File: src/rtl/sap2_pkg.sv
// Shared definitions for the SAP-2 arithmetic core: ALU opcodes, flag bit
// positions and the default datapath width.
package sap2_pkg;

  localparam int DEF_DATA_W = 8;

  localparam logic [3:0] ALU_ADD   = 4'b0000;
  localparam logic [3:0] ALU_SUB   = 4'b0001;
  localparam logic [3:0] ALU_AND   = 4'b0010;
  localparam logic [3:0] ALU_OR    = 4'b0011;
  localparam logic [3:0] ALU_XOR   = 4'b0100;
  localparam logic [3:0] ALU_CMA   = 4'b0101;
  localparam logic [3:0] ALU_RAL   = 4'b0110;
  localparam logic [3:0] ALU_RAR   = 4'b0111;
  localparam logic [3:0] ALU_INC   = 4'b1000;
  localparam logic [3:0] ALU_DEC   = 4'b1001;
  localparam logic [3:0] ALU_PASSA = 4'b1010;
  localparam logic [3:0] ALU_PASST = 4'b1011;

  localparam int FLAG_S = 1;
  localparam int FLAG_Z = 0;

endpackage

File: src/rtl/sap2_alu.sv
// Purely combinational SAP-2 ALU: R = f(A, T, Sel) with sign and zero
// indications derived from R. All arithmetic wraps modulo 2^W.
module sap2_alu
  import sap2_pkg::*;
#(
  parameter int W = DEF_DATA_W
) (
  input  logic [W-1:0] a_i,
  input  logic [W-1:0] t_i,
  input  logic [3:0]   sel_i,
  output logic [W-1:0] r_o,
  output logic         s_o,
  output logic         z_o
);

  localparam logic [W-1:0] ONE = W'(1);

  always_comb begin
    // NOTE: r_o gets a default before the case so no select value can leave it
    // unassigned and infer a latch.
    r_o = '0;
    case (sel_i)
      ALU_ADD:   r_o = a_i + t_i;
      ALU_SUB:   r_o = a_i - t_i;
      ALU_AND:   r_o = a_i & t_i;
      ALU_OR:    r_o = a_i | t_i;
      ALU_XOR:   r_o = a_i ^ t_i;
      ALU_CMA:   r_o = ~a_i;
      ALU_RAL:   r_o = {a_i[W-2:0], a_i[W-1]};
      ALU_RAR:   r_o = {a_i[0], a_i[W-1:1]};
      ALU_INC:   r_o = t_i + ONE;
      ALU_DEC:   r_o = t_i - ONE;
      ALU_PASSA: r_o = a_i;
      ALU_PASST: r_o = t_i;
      default:   r_o = '0;
    endcase
  end

  assign s_o = r_o[W-1];
  assign z_o = (r_o == '0);

endmodule

File: src/rtl/sap2_acc_alu_breg.sv
// SAP-2 accumulator, B register, ALU and W-bus driver.
// Build option SAP2_ALU_FLAGS_EN adds the {S, Z} flag register; without it flags reads 0.
module sap2_acc_alu_breg
  import sap2_pkg::*;
#(
  parameter int DATA_W = DEF_DATA_W
) (
  input  logic              CLK,
  input  logic              CLR,
  input  logic [DATA_W-1:0] bus_in,
  input  logic [DATA_W-1:0] tmp_in,
  input  logic              nLa,
  input  logic              Ea,
  input  logic              nLb,
  input  logic              Eb,
  input  logic [3:0]        Sel,
  input  logic              Eu,
  output logic [DATA_W-1:0] bus_out,
  output logic              bus_oe,
  output logic [DATA_W-1:0] acc_q,
  output logic [1:0]        flags
);

  logic [DATA_W-1:0] a_q, a_d;
  logic [DATA_W-1:0] b_q, b_d;
  logic [DATA_W-1:0] alu_r;
  logic              alu_s, alu_z;
  logic [1:0]        flags_d;

  sap2_alu #(.W(DATA_W)) u_alu (
    .a_i   (a_q),
    .t_i   (tmp_in),
    .sel_i (Sel),
    .r_o   (alu_r),
    .s_o   (alu_s),
    .z_o   (alu_z)
  );

  assign a_d = nLa ? a_q : bus_in;
  assign b_d = nLb ? b_q : bus_in;

  always_comb begin
    flags_d         = '0;
    flags_d[FLAG_S] = alu_s;
    flags_d[FLAG_Z] = alu_z;
  end

  always_ff @(posedge CLK or posedge CLR) begin
    // NOTE: registered state uses non-blocking assignments so every flop samples
    // pre-edge values; this is what lets A take the looped-back ALU result.
    if (CLR) begin
      a_q <= '0;
      b_q <= '0;
    end else begin
      a_q <= a_d;
      b_q <= b_d;
    end
  end

`ifdef SAP2_ALU_FLAGS_EN
  logic [1:0] flags_q;

  // Flags capture the same pre-edge R that may be loaded into A.
  always_ff @(posedge CLK or posedge CLR) begin
    if (CLR)     flags_q <= '0;
    else if (Eu) flags_q <= flags_d;
  end

  assign flags = flags_q;
`else
  logic unused_flags;
  assign unused_flags = ^flags_d;
  assign flags        = 2'b00;
`endif

  // Fixed priority Eu > Ea > Eb keeps the bus deterministic on upstream errors.
  always_comb begin
    bus_out = '0;
    if (Eu)      bus_out = alu_r;
    else if (Ea) bus_out = a_q;
    else if (Eb) bus_out = b_q;
  end

  assign bus_oe = Ea | Eb | Eu;
  assign acc_q  = a_q;

endmodule

File: config.mk
export PLATFORM = ihp-sg13g2
export DESIGN_NAME = sap2_acc_alu_breg
export DESIGN_NICKNAME = d
export VERILOG_FILES = /design/src/rtl/sap2_pkg.sv /design/src/rtl/sap2_alu.sv /design/src/rtl/sap2_acc_alu_breg.sv
export SDC_FILE = /design/constraint.sdc
export NUM_CORES = 1
export LEC_CHECK = 0
export BUFFER_PORTS_ARGS = -buffer_cell sg13g2_buf_2
export CORE_MARGIN = 25
export CORE_UTILIZATION = 28
export CTS_CLUSTER_SIZE = 7
export DETAILED_ROUTE_END_ITERATION = 10
export GPL_TIMING_DRIVEN = 0
export SETUP_SLACK_MARGIN = 0.5
export SYNTH_ARGS = -nofsm -noshare
export SYNTH_HDL_FRONTEND = slang
export SYNTH_SLANG_ARGS = --single-unit
File: constraint.sdc
create_clock -name CLK -period 1.55 [get_ports CLK]
set_input_delay 0.2325 -clock CLK [delete_from_list [all_inputs] [get_ports CLK]]
set_output_delay 0.2325 -clock CLK [all_outputs]
set_load 0.005 [all_outputs]
== Word level (Yosys, flattened, before mapping) ==
Index checks and enable logic that the tools add are counted.

* Register bits after elaboration: 16
* Input bits: 27
* Output and inout bits: 19
* Logic and storage cells: 28

* $add $sub $neg: 4
* Equal/unequal tests: 11
* Multiplexer cells: 4
* Bitwise operators: 6
* Reduce and logical (&&, ||, !) cells: 1

{| class="wikitable"
|+ Operators by type and width
! kind !! count
|-
| one-hot mux 8 bit (12 select lines) || 1
|-
| two-way mux 8 bit || 3
|-
| == test 4 x 3 -> 1 bit, second input constant || 4
|-
| == test 4 bit, second input constant || 4
|-
| adder 8 x 1 -> 8 bit, second input constant || 1
|-
| adder 8 bit || 1
|-
| bitwise AND 8 bit || 1
|-
| == test 4 x 2 -> 1 bit, second input constant || 2
|-
| NOT 8 bit || 1
|-
| bitwise OR 8 bit || 1
|-
| subtractor 8 x 1 -> 8 bit, second input constant || 1
|-
| subtractor 8 bit || 1
|-
| XOR 8 bit || 1
|-
| == test 4 x 1 -> 1 bit, second input constant || 1
|-
| zero test 4 bit || 1
|-
| bitwise OR 1 bit || 2
|}

== Depth between registers and ports, before layout ==
Gate-level depths: netlist (run 1).

* Word-level depth: 3
* Mapped depth: 11
* Mapped depth without buffers: 9

== Modules after synthesis ==
A second synthesis (run 1) with hierarchy kept.

* Cell total of the unflattened synthesis: 360
* Area total of the unflattened synthesis: 4446.4 sq um

{| class="wikitable"
|+ By module, submodules not included
! module !! times used !! cells an instance !! area each (sq um)
|-
| sap2_alu || 1 || 286 || 2928.1
|-
| sap2_acc_alu_breg || 1 || 74 || 1518.4
|}

== Worst setup path after synthesis (run 1) ==
Ideal clock, no wire load.

* Kind: in2out
* Start: input Sel[3]
* End: output bus_out[7]
* Data arrival time: 1446 ps
* Required time: 1317 ps
* Setup slack: -129 ps
* Cell stages on the path: 11
* Path buffers: 2
* Cells stage by stage: buf_16 > nor2b_2 > a221oi_1 > or3_1 > buf_4 > o21ai_1 > and2_1 > a21oi_1 > nor3_2 > mux2_1 > o21ai_1

* Cells in the longest elaborated chain, start to end: 3
* Elaborated cells on any way between the ends: 14
* Those cells by class: 11 x eq/ne; 2 x mux; 1 x reduce/logical

{| class="wikitable"
|+ RTL lines
! item !! RTL line !! source
|-
| start, declared || sap2_acc_alu_breg.sv:16 || <nowiki>input logic [3:0] Sel,</nowiki>
|-
| == test 4 bit, or another cell as far along || sap2_alu.sv:22 || <nowiki>case (sel_i)</nowiki>
|-
| one-hot mux 8 bit (12 select lines) * || sap2_alu.sv:22 ||
|-
| two-way mux 8 bit * || sap2_acc_alu_breg.sv:79 || <nowiki>if (Eu) bus_out = alu_r;</nowiki>
|-
| end, declared || sap2_acc_alu_breg.sv:18 || <nowiki>output logic [DATA_W-1:0] bus_out,</nowiki>
|}

Every way passes the cells marked *; elsewhere a longest branch is shown, timed or not.

== Final worst setup path (run 1) ==
* Start: register a_q[0] (netlist: acc_q[0])
* End: output bus_out[7]

* Cells in the longest elaborated chain, start to end: 3
* Elaborated cells on any way between the ends: 4
* Those cells by class: 2 x add/sub; 2 x mux

{| class="wikitable"
|+ RTL lines
! item !! RTL line !! source
|-
| start, declared || sap2_acc_alu_breg.sv:24 || <nowiki>logic [DATA_W-1:0] a_q, a_d;</nowiki>
|-
| start signal, assigned || sap2_acc_alu_breg.sv:52 || <nowiki>a_q <= '0;</nowiki>
|-
| start signal, assigned || sap2_acc_alu_breg.sv:55 || <nowiki>a_q <= a_d;</nowiki>
|-
| subtractor 8 bit / adder 8 bit (equally long branches) || sap2_alu.sv:24, sap2_alu.sv:23 ||
|-
| one-hot mux 8 bit (12 select lines) * || sap2_alu.sv:22 ||
|-
| two-way mux 8 bit * || sap2_acc_alu_breg.sv:79 ||
|}

Marks and branches as above.

==> results of run 1 <==
==> where the power goes <==
| part | internal [W] | switching [W] |
|---|---|---|
| sequential | 0.000597 | 0.0000209 |
| combinational | 0.000426 | 0.000400 |
| clock | 0.000118 | 0.0000917 |
| total | 0.00114 | 0.000513 |
==> worst max-delay path, stage by stage, from the launching register on <==
cell      delay (ps)
dfrbpq_2         210
buf_8             90
buf_16            70
buf_2             80
o21ai_1          140
a21oi_2          130
o21ai_1          150
and2_2           160
a21oi_2           40
nor3_2           130
mux2_1           190
o21ai_1          110
buf_2            110
==> through the flow <==
| stage | setup TNS [ps] | hold WS, ps | area [sq um] | std cells |
|---|---|---|---|---|
| floorplan | -104 | 297 | 4470 | 365 |
| detailed placement | -4550 | 309 | 4960 | 425 |
| finish | -2260 | 245 | 6020 | 470 |
| global route | -3380 | 234 | 6020 | 470 |
| CTS | -1980 | 243 | 5890 | 465 |
| global placement | -1860 | 307 | 4760 | 397 |
==> layout by cell type, fill, tap and decap left out, types with 11 or more instances in the layout <==
cell / netlist / final
a21oi_1: 31 / 27
a22oi_1: 18 / 18
buf_1: 24 / 44
buf_2: 5 / 48
buf_4: 3 / 15
buf_8: 0 / 24
dfrbpq_1: 16 / 12
inv_1: 13 / 11
mux2_1: 21 / 21
nand2_1: 39 / 34
nor2_1: 35 / 31
o21ai_1: 40 / 40
xnor2_1: 20 / 20
==> cells by family (layout without fill, tap and decap cells) <==
logic type | count (synthesis) | after routing | synth area share (%)
mux | 22 | 22 | 9.70
buf+inv | 47 | 152 | 8.94
flops | 16 | 16 | 18.1
xor+xnor | 26 | 26 | 8.73
other cells | 1 | 2 | 0.168
compound gates | 108 | 108 | 25.5
simple gates | 144 | 144 | 28.8
==> state kept, by name, indices dropped and copies added (netlist names) <==
register	count
b_q	8
acc_q	8
==> layout make-up <==
type	instances	area [sq um]
Inverter	14	88.9
Clock buffer	5	72.6
Tie cell	2	14.5
Sequential cell	16	791
Timing Repair Buffer	100	1280
Fill cell	970	8900
Multi-Input combinational cell	300	3270
Buffer	33	499
==> layer usage <==
layer	GRT usage [%]	vias to the layer above
Metal2	14.2	1326
Metal3	9.36	151
Metal1	-	1497
Metal5	0	-
Metal4	0.130	2
==> repair_timing <==
action	CTS	global route
setup buffers	35	5
pin swaps	39	9
endpoints found under the setup margin	9	9
resized for setup	99	13
==> final timing paths <==
check | end | slack [ps] | depth (start not counted)
setup / recovery | bus_out[7] | -470 | 12
hold / removal | b_q[2] | 240 | 2
setup reg to reg | acc_q[0] | 730 | 6
hold reg to reg | b_q[0] | 320 | 1
max in group asynchronous | acc_q[0] | 1030 | 3
min in group asynchronous | acc_q[7] | 490 | 3
==> flow_summary.ini, run 1 <==
[run_status]
status = finished with violations
violations = setup timing

[detailed_routing]
wl_metal4_um = 1080
highest_layer = Metal5
wl_metal2_um = 6290
drc_errors = 0
ant_nets = 0
vias_per_cell = 6.33
dr.pass1.iters = 4
initialDrtViolationCount = 299
drt-total-wl_um = 13300
avgRoutedWirePerCell_um = 28.3
wl_metal3_um = 5840
vias = 2976

[critical_path]
start_kind = flip-flop
cp.arrival_ps = 1790
startpoint = acc_q[0]
required_ps = 1320
reg2reg_from = acc_q[0]
crit_fanout = 4
worstSetupPathType = reg -> out
worstSetupEndpointType = output pin

[synth]
ys.flop_type = dfrbpq_1
synth_area_leader_cell = dfrbpq_1
synth_top_area_share_pct = 18.1
avgSynthCellArea_sq_um = 11.9
yosys-top-cells-count = o21ai_1 (40), nand2_1 (39), nor2_1 (35)
syn_area_sq_mm = 0.00432
netlist_instances = 364
ys_warn_count = 1
synth.distinct_cells = 33
ys_seq_area_share_pct = 18.1
synth_seq_cells = 16
yosysMostFrequentCell = o21ai_1
synth.area.top_cells = dfrbpq_1 (18%), mux2_1 (8.8%), o21ai_1 (8.4%)

[clock_tree]
cts_sinks = 16
h-tree-depth = 2
cts_tree = built
hold_buffers = 0
clockBufferDepth = 2
ctsRootBufferMaster = buf_4
numCtsBuffers = 5
clkSlewWorstSetupHoldPaths_ps = 40
insertion_delay_ps = 180

[cells_and_area]
final_util_pct = 40.4
final_nets = 499
diodes = 0
synthToLayoutAreaGrowth_pct = 39.4
drive_gt1_share_pct = 28.5

[timing]
max_freq_mhz = 494
slew_violations = 0
drv_fanout = 0
rsz0062_at_grt = yes
finalHoldViolCount = 0
layout_setup_ws_ps = -474
setup_viol = 8
fin_crit_sh_pct = 131
worst_slew_pin_slew_ps = 407
slew-limit-headroom_pct = 83.8
skew_ps = 0
min_period_ps = 2020

[min_path]
min_from = bus_in[2]
min_path_type = in -> reg

[pwr]
vdd_drop_max_mv = 6.85
p_leak_nw = 598
totalPowerFinal_w = 0.00166
power_density_mw_per_mm2 = 275

[die]
io_pins = 46
nWellTaps = 0
rows = 32
coreArea_sq_mm = 0.0149
start_util_pct = 29.0
dieArea_sq_mm = 0.0304
fp.dieH_um = 174
die_x_um = 174

[placement]
dp_hpwl_um = 10300
place_congestion = 0.514
io_buffers = 32
pre_cts_ws_ps = -735

[global_route]
grt_pass1_vias = 2963
grt_usage_pct = 5.79
grt_max_degree = 9
gr-total-overflow = 0
grt_pass1_wl_um = 20500
antenna_found_initial = 0

[flow_run]
max-cap-violations = 0
No activity file was read; power rests on OpenSTA's default activity.
==> run 2: changes to the inputs <==
--- a/config.mk
+++ b/config.mk
@@ -6,12 +6,16 @@
 export NUM_CORES = 1
 export LEC_CHECK = 0
 export BUFFER_PORTS_ARGS = -buffer_cell sg13g2_buf_2
+export CELL_PAD_IN_SITES_DETAIL_PLACEMENT = 1
+export CELL_PAD_IN_SITES_GLOBAL_PLACEMENT = 1
 export CORE_MARGIN = 25
 export CORE_UTILIZATION = 28
 export CTS_CLUSTER_SIZE = 7
 export DETAILED_ROUTE_END_ITERATION = 10
 export GPL_TIMING_DRIVEN = 0
+export PLACE_DENSITY_LB_ADDON = 0.1
 export SETUP_SLACK_MARGIN = 0.5
 export SYNTH_ARGS = -nofsm -noshare
 export SYNTH_HDL_FRONTEND = slang
 export SYNTH_SLANG_ARGS = --single-unit
+export TNS_END_PERCENT = 30
==> run 2 against run 1 <==
Against the previous run:
- the flow still finishes with violations (setup timing)
- final cell count is 0.64% lower
- core utilization shrank 2.0 points
- total power down 2.4%
- register-to-register slack gained 20 ps
- design area decreased by 5.0%
- die area stayed put
- clock skew stayed put
- worst hold slack better by 3.4 ps
- highest routed layer is now Metal4
==> flow_summary.ini, run 2 (synthesis gave the netlist of run 1 again) <==
[global_route]
gr-total-overflow = 0
grt.metal4_usage_pct = 0.145
grt_pass1_vias = 3130
antenna_found_initial = 0
grt_max_degree = 9
grt_usage_pct = 6.45
metal2_usage_pct = 16.0
metal3_usage_pct = 10.3
busiest_layer = Metal2
grt_pass1_wl_um = 22400

[detailed_routing]
drc_errors = 0
vias = 2918
wl_metal4_um = 731
wl_metal2_um = 7410
dr.pass1.iters = 4
ant_nets = 0
avgRoutedWirePerCell_um = 31.8
wl_metal3_um = 6710
vias_per_cell = 6.25
drt-total-wl_um = 14900
initialDrtViolationCount = 171

[timing]
slew_violations = 0
skew_ps = 0
hold_slack_ps = 248
setup_viol = 8
rsz0062_at_grt = yes
drv_fanout = 0
max_freq_mhz = 493
fin_crit_sh_pct = 131
min_period_ps = 2030
finalHoldViolCount = 0
worst_slew_pin_slew_ps = 401
layout_setup_ws_ps = -479
slew-limit-headroom_pct = 84.0

[die]
start_util_pct = 29.0
die_x_um = 174
dieArea_sq_mm = 0.0304
rows = 32
nWellTaps = 0
fp.dieH_um = 174
coreArea_sq_mm = 0.0149
io_pins = 46

[run_status]
status = finished with violations
violations = setup timing

[pwr]
vdd_drop_max_mv = 2.34
p_leak_nw = 561
power_density_mw_per_mm2 = 282

[critical_path]
worstRegToRegCells = 5
start_kind = flip-flop
reg2reg_slack_ps = 750
required_ps = 1320
cp.arrival_ps = 1800
reg2reg_from = acc_q[3]
crit_fanout = 5
worstSetupPathType = reg -> out
r2r-end = acc_q[3]
worstSetupEndpointType = output pin

[clock_tree]
clkSlewWorstSetupHoldPaths_ps = 40
h-tree-depth = 2
clockBufferDepth = 2
ctsRootBufferMaster = buf_4
numCtsBuffers = 5
cts_sinks = 16
insertion_delay_ps = 180
cts_tree = built

[cells_and_area]
final_area_sq_mm = 0.00572
synthToLayoutAreaGrowth_pct = 32.5
mostFrequentLayoutCell = buf_2
final_cell_mix = buf_2 (55), buf_1 (47), o21ai_1 (40)
final_nets = 496
drive_gt1_share_pct = 27.2
final_util_pct = 38.4
diodes = 0
fill_cells = 1161
stdcell_count = 467

[placement]
io_buffers = 32
dp_cells = 425
placed_cell_area_sq_mm = 0.00482
pre_cts_ws_ps = -813
dp_hpwl_um = 11800
place_congestion = 0.495

[min_path]
hold_path_depth = 2
min_path_type = in -> reg
min_from = bus_in[4]
hold-path-endpoint = acc_q[4]

[flow_run]
max-cap-violations = 0
[run 2: cell types whose count changed in the layout (fill, tap and decap cells not counted), moves of 2 or more]
| cell | delta |
|---|---|
| buf_1 | +3 |
| buf_16 | -3 |
| a21oi_1 | -2 |
| buf_8 | -11 |
| buf_2 | +7 |
| a21oi_2 | +2 |
[run 2: critical path, stage by stage (launching register included)]
cell and delay, ps:
dfrbpq_2 200, buf_8 90, buf_16 70, buf_1 110, o21ai_1 140, a21oi_2 120
o21ai_1 140, and2_2 160, a21oi_2 40, nor3_2 160, mux2_1 200, o21ai_1 90
buf_2 100
[run 2: repair_timing]
action                                  CTS  global route
endpoints found under the setup margin    9             9
setup buffers                            32             5
pin swaps                                21            18
hold buffers                              0             0
gates resized for setup                  92            14
[run 2: worst max path at each step]
stage / startpoint / to / slack (ps) / depth (start not counted)
after floorplan: Sel[3] / bus_out[7] / -90 / 11
after global placement: Sel[0] / bus_out[3] / -620 / 10
after detailed placement: Sel[0] / bus_out[3] / -810 / 13
after CTS: Sel[3] / bus_out[7] / -470 / 13
after global routing: acc_q[0] / bus_out[7] / -640 / 12
final: acc_q[0] / bus_out[7] / -480 / 12
[run 2: area by class of cell]
class | instances | area (sq um) | area share (%)
Clock buffer | 5 | 72.6 | 1.27
Timing Repair Buffer | 97 | 1080 | 18.8
Sequential cell | 16 | 789 | 13.8
Buffer | 33 | 410 | 7.16
Inverter | 14 | 83.5 | 1.46
Multi-Input combinational cell | 300 | 3280 | 57.2
Tie cell | 2 | 14.5 | 0.254
[run 2: stage by stage]
step                      total power [W]  setup TNS, ps
after floorplan                   0.00105           -144
after global placement            0.00123          -3560
after detailed placement          0.00126          -4970
after CTS                         0.00160          -2300
after global routing              0.00173          -3450
final                             0.00162          -2290
[run 2: routing by layer]
layer | vias to the layer above | part of all wire, %
Metal4 | 0 | 4.9
Metal1 | 1489 | -
Metal3 | 74 | 45
Metal2 | 1355 | 50
Metal5 | - | 0
[run 2: power breakdown]
part	switching [W]	internal, W
Clock	0.0000910	0.000118
Combinational	0.000406	0.000382
Sequential	0.0000207	0.000597
==> run 3: changes to the inputs <==
--- a/config.mk
+++ b/config.mk
@@ -17,5 +17,6 @@
 export SETUP_SLACK_MARGIN = 0.5
 export SYNTH_ARGS = -nofsm -noshare
 export SYNTH_HDL_FRONTEND = slang
+export SYNTH_HIERARCHICAL = 1
 export SYNTH_SLANG_ARGS = --single-unit
 export TNS_END_PERCENT = 30
==> run 3 against run 2 <==
Against the previous run:
- the run still ends with setup timing unresolved
- critical path depth increased by 4
- critical path type unchanged
- largest cell class unchanged
- clock skew unchanged
- global-route usage decreased by 0.29 points
- die area increased by 1.3%
- clock power increased by 7%
- count of clock-buffer cells in the layout unchanged
==> flow_summary.ini, run 3 <==
[die]
die_x_um = 175
fp.dieH_um = 175
io_pins = 46
coreArea_sq_mm = 0.0151
start_util_pct = 29.2
rows = 32
dieArea_sq_mm = 0.0308
nWellTaps = 0

[global_route]
antenna_found_initial = 0
grt_pass1_wl_um = 22000
gr-total-overflow = 0
grt_pass1_vias = 3175
grt_usage_pct = 6.17
grt_max_degree = 9

[clock_tree]
h-tree-depth = 2
clockBufferDepth = 2
clkSlewWorstSetupHoldPaths_ps = 40
ctsRootBufferMaster = buf_4
cts_tree = built
hold_buffers = 0
numCtsBuffers = 5
cts_sinks = 16
insertion_delay_ps = 190

[timing]
hold_slack_ps = 240
drv_fanout = 0
worst_slew_pin_slew_ps = 345
finalHoldViolCount = 0
layout_setup_ws_ps = -602
max_freq_mhz = 465
rsz0062_at_grt = yes
min_period_ps = 2150
setup_viol = 8
skew_ps = 0
slew_violations = 0
slew-limit-headroom_pct = 86.3
fin_crit_sh_pct = 139

[synth]
avgSynthCellArea_sq_um = 12.3
ys_warn_count = 4
syn_area_sq_mm = 0.00440
netlist_instances = 357

[detailed_routing]
dr.pass1.iters = 4
wl_metal3_um = 6520
wl_metal2_um = 7220
avgRoutedWirePerCell_um = 30.8
drt-total-wl_um = 14200
initialDrtViolationCount = 129
vias = 2878
wl_metal4_um = 422
drc_errors = 0
ant_nets = 0
vias_per_cell = 6.26
highest_layer = Metal4

[cells_and_area]
synthToLayoutAreaGrowth_pct = 26.5
final_area_sq_mm = 0.00557
mostFrequentLayoutCell = buf_2
stdcell_count = 460
diodes = 0
final_cell_mix = buf_2 (55), buf_1 (54), o21ai_1 (38)
final_nets = 489
drive_gt1_share_pct = 22.2

[pwr]
vdd_drop_max_mv = 3.42
p_leak_nw = 577
totalPowerFinal_w = 0.00159
power_density_mw_per_mm2 = 285

[critical_path]
crit_fanout = 7
crit_chain = buf_8 > buf_16 > or4_1 > buf_8 > nor3_2 > xnor2_1 > a21oi_2 > buf_1 > buf_1 > xor2_1 > nand2_1 > a21o_1 > nand4_1 > inv_1 > a22oi_1 > buf_2
worstSetupPathType = reg -> out
required_ps = 1320
cp_top_family = buffers and inverters
worstSetupEndpointType = output pin
cp.arrival_ps = 1920
slowest_stage = or4_1
start_kind = flip-flop
worstRegToRegCells = 2
r2r-end = acc_q[4]
cpPeakStageDelay_ps = 230
reg2reg_slack_ps = 900
path_buf_inv = 7
reg2reg_from = acc_q[4]

[placement]
io_buffers = 37
dp_hpwl_um = 11200
placed_cell_area_sq_mm = 0.00501
place_congestion = 0.487
pre_cts_ws_ps = -839
dp_cells = 427

[min_path]
min_from = bus_in[0]
min_path_type = in -> reg
hold-path-endpoint = acc_q[0]
hold_path_depth = 2

[run_status]
violations = setup timing
status = finished with violations

[flow_run]
max-cap-violations = 0
==> run 3: cell count changes in the layout (fill, tap and decap cells not counted), sizes merged, moves of 3 or more <==
cell | before | now
nand2 | 39 | 22
nor2 | 35 | 24
inv | 14 | 21
nor3 | 15 | 8
a221oi | 9 | 15
nand3b | 6 | 12
nand4 | 2 | 7
nand3 | 9 | 5
or3 | 2 | 5
xnor2 | 20 | 23
==> run 3: power by group <==
group | switching (W) | internal (W) | total (W)
sequential | 0.0000213 | 0.000597 | 0.000618
clock | 0.000105 | 0.000118 | 0.000224
combinational | 0.000382 | 0.000361 | 0.000743
==> run 3: worst max path at each step <==
stage                  start  slack, ps         end  cells past startpoint
global placement      Sel[1]       -780  bus_out[6]                     11
finish              acc_q[2]       -600  bus_out[6]                     16
floorplan           acc_q[3]       -230  bus_out[7]                     12
CTS                 acc_q[2]       -610  bus_out[7]                     15
global route        acc_q[2]       -750  bus_out[7]                     14
detailed placement    Sel[3]       -840  bus_out[7]                     15
==> run 3: cell type report <==
type	count	area, sq um
sequential	16	791
inverter	21	116
multi-input combinational	286	3190
buffer	33	435
tie	2	14.5
fill	1177	9530
timing repair buffer	97	949
clock buffer	5	72.6
==> run 3: what timing repair did <==
action / in CTS / in global routing
pin swaps: 18 / 2
resized for setup: 47 / 5
endpoints found under the setup margin: 8 / 9
setup buffers: 27 / 1
==> run 3: metal layers <==
| metal | global-route usage (%) | up-vias |
|---|---|---|
| Metal5 | 0 | - |
| Metal4 | 0.144 | 0 |
| Metal3 | 10.4 | 55 |
| Metal2 | 14.6 | 1335 |
| Metal1 | - | 1488 |
==> run 3: per-stage QoR <==
stage	util (%)	TNS, ps
after floorplan	-	-326
after global placement	31.6	-4530
after detailed placement	33.2	-4830
after CTS	36.7	-3420
after global routing	36.9	-4510
final	36.9	-3330
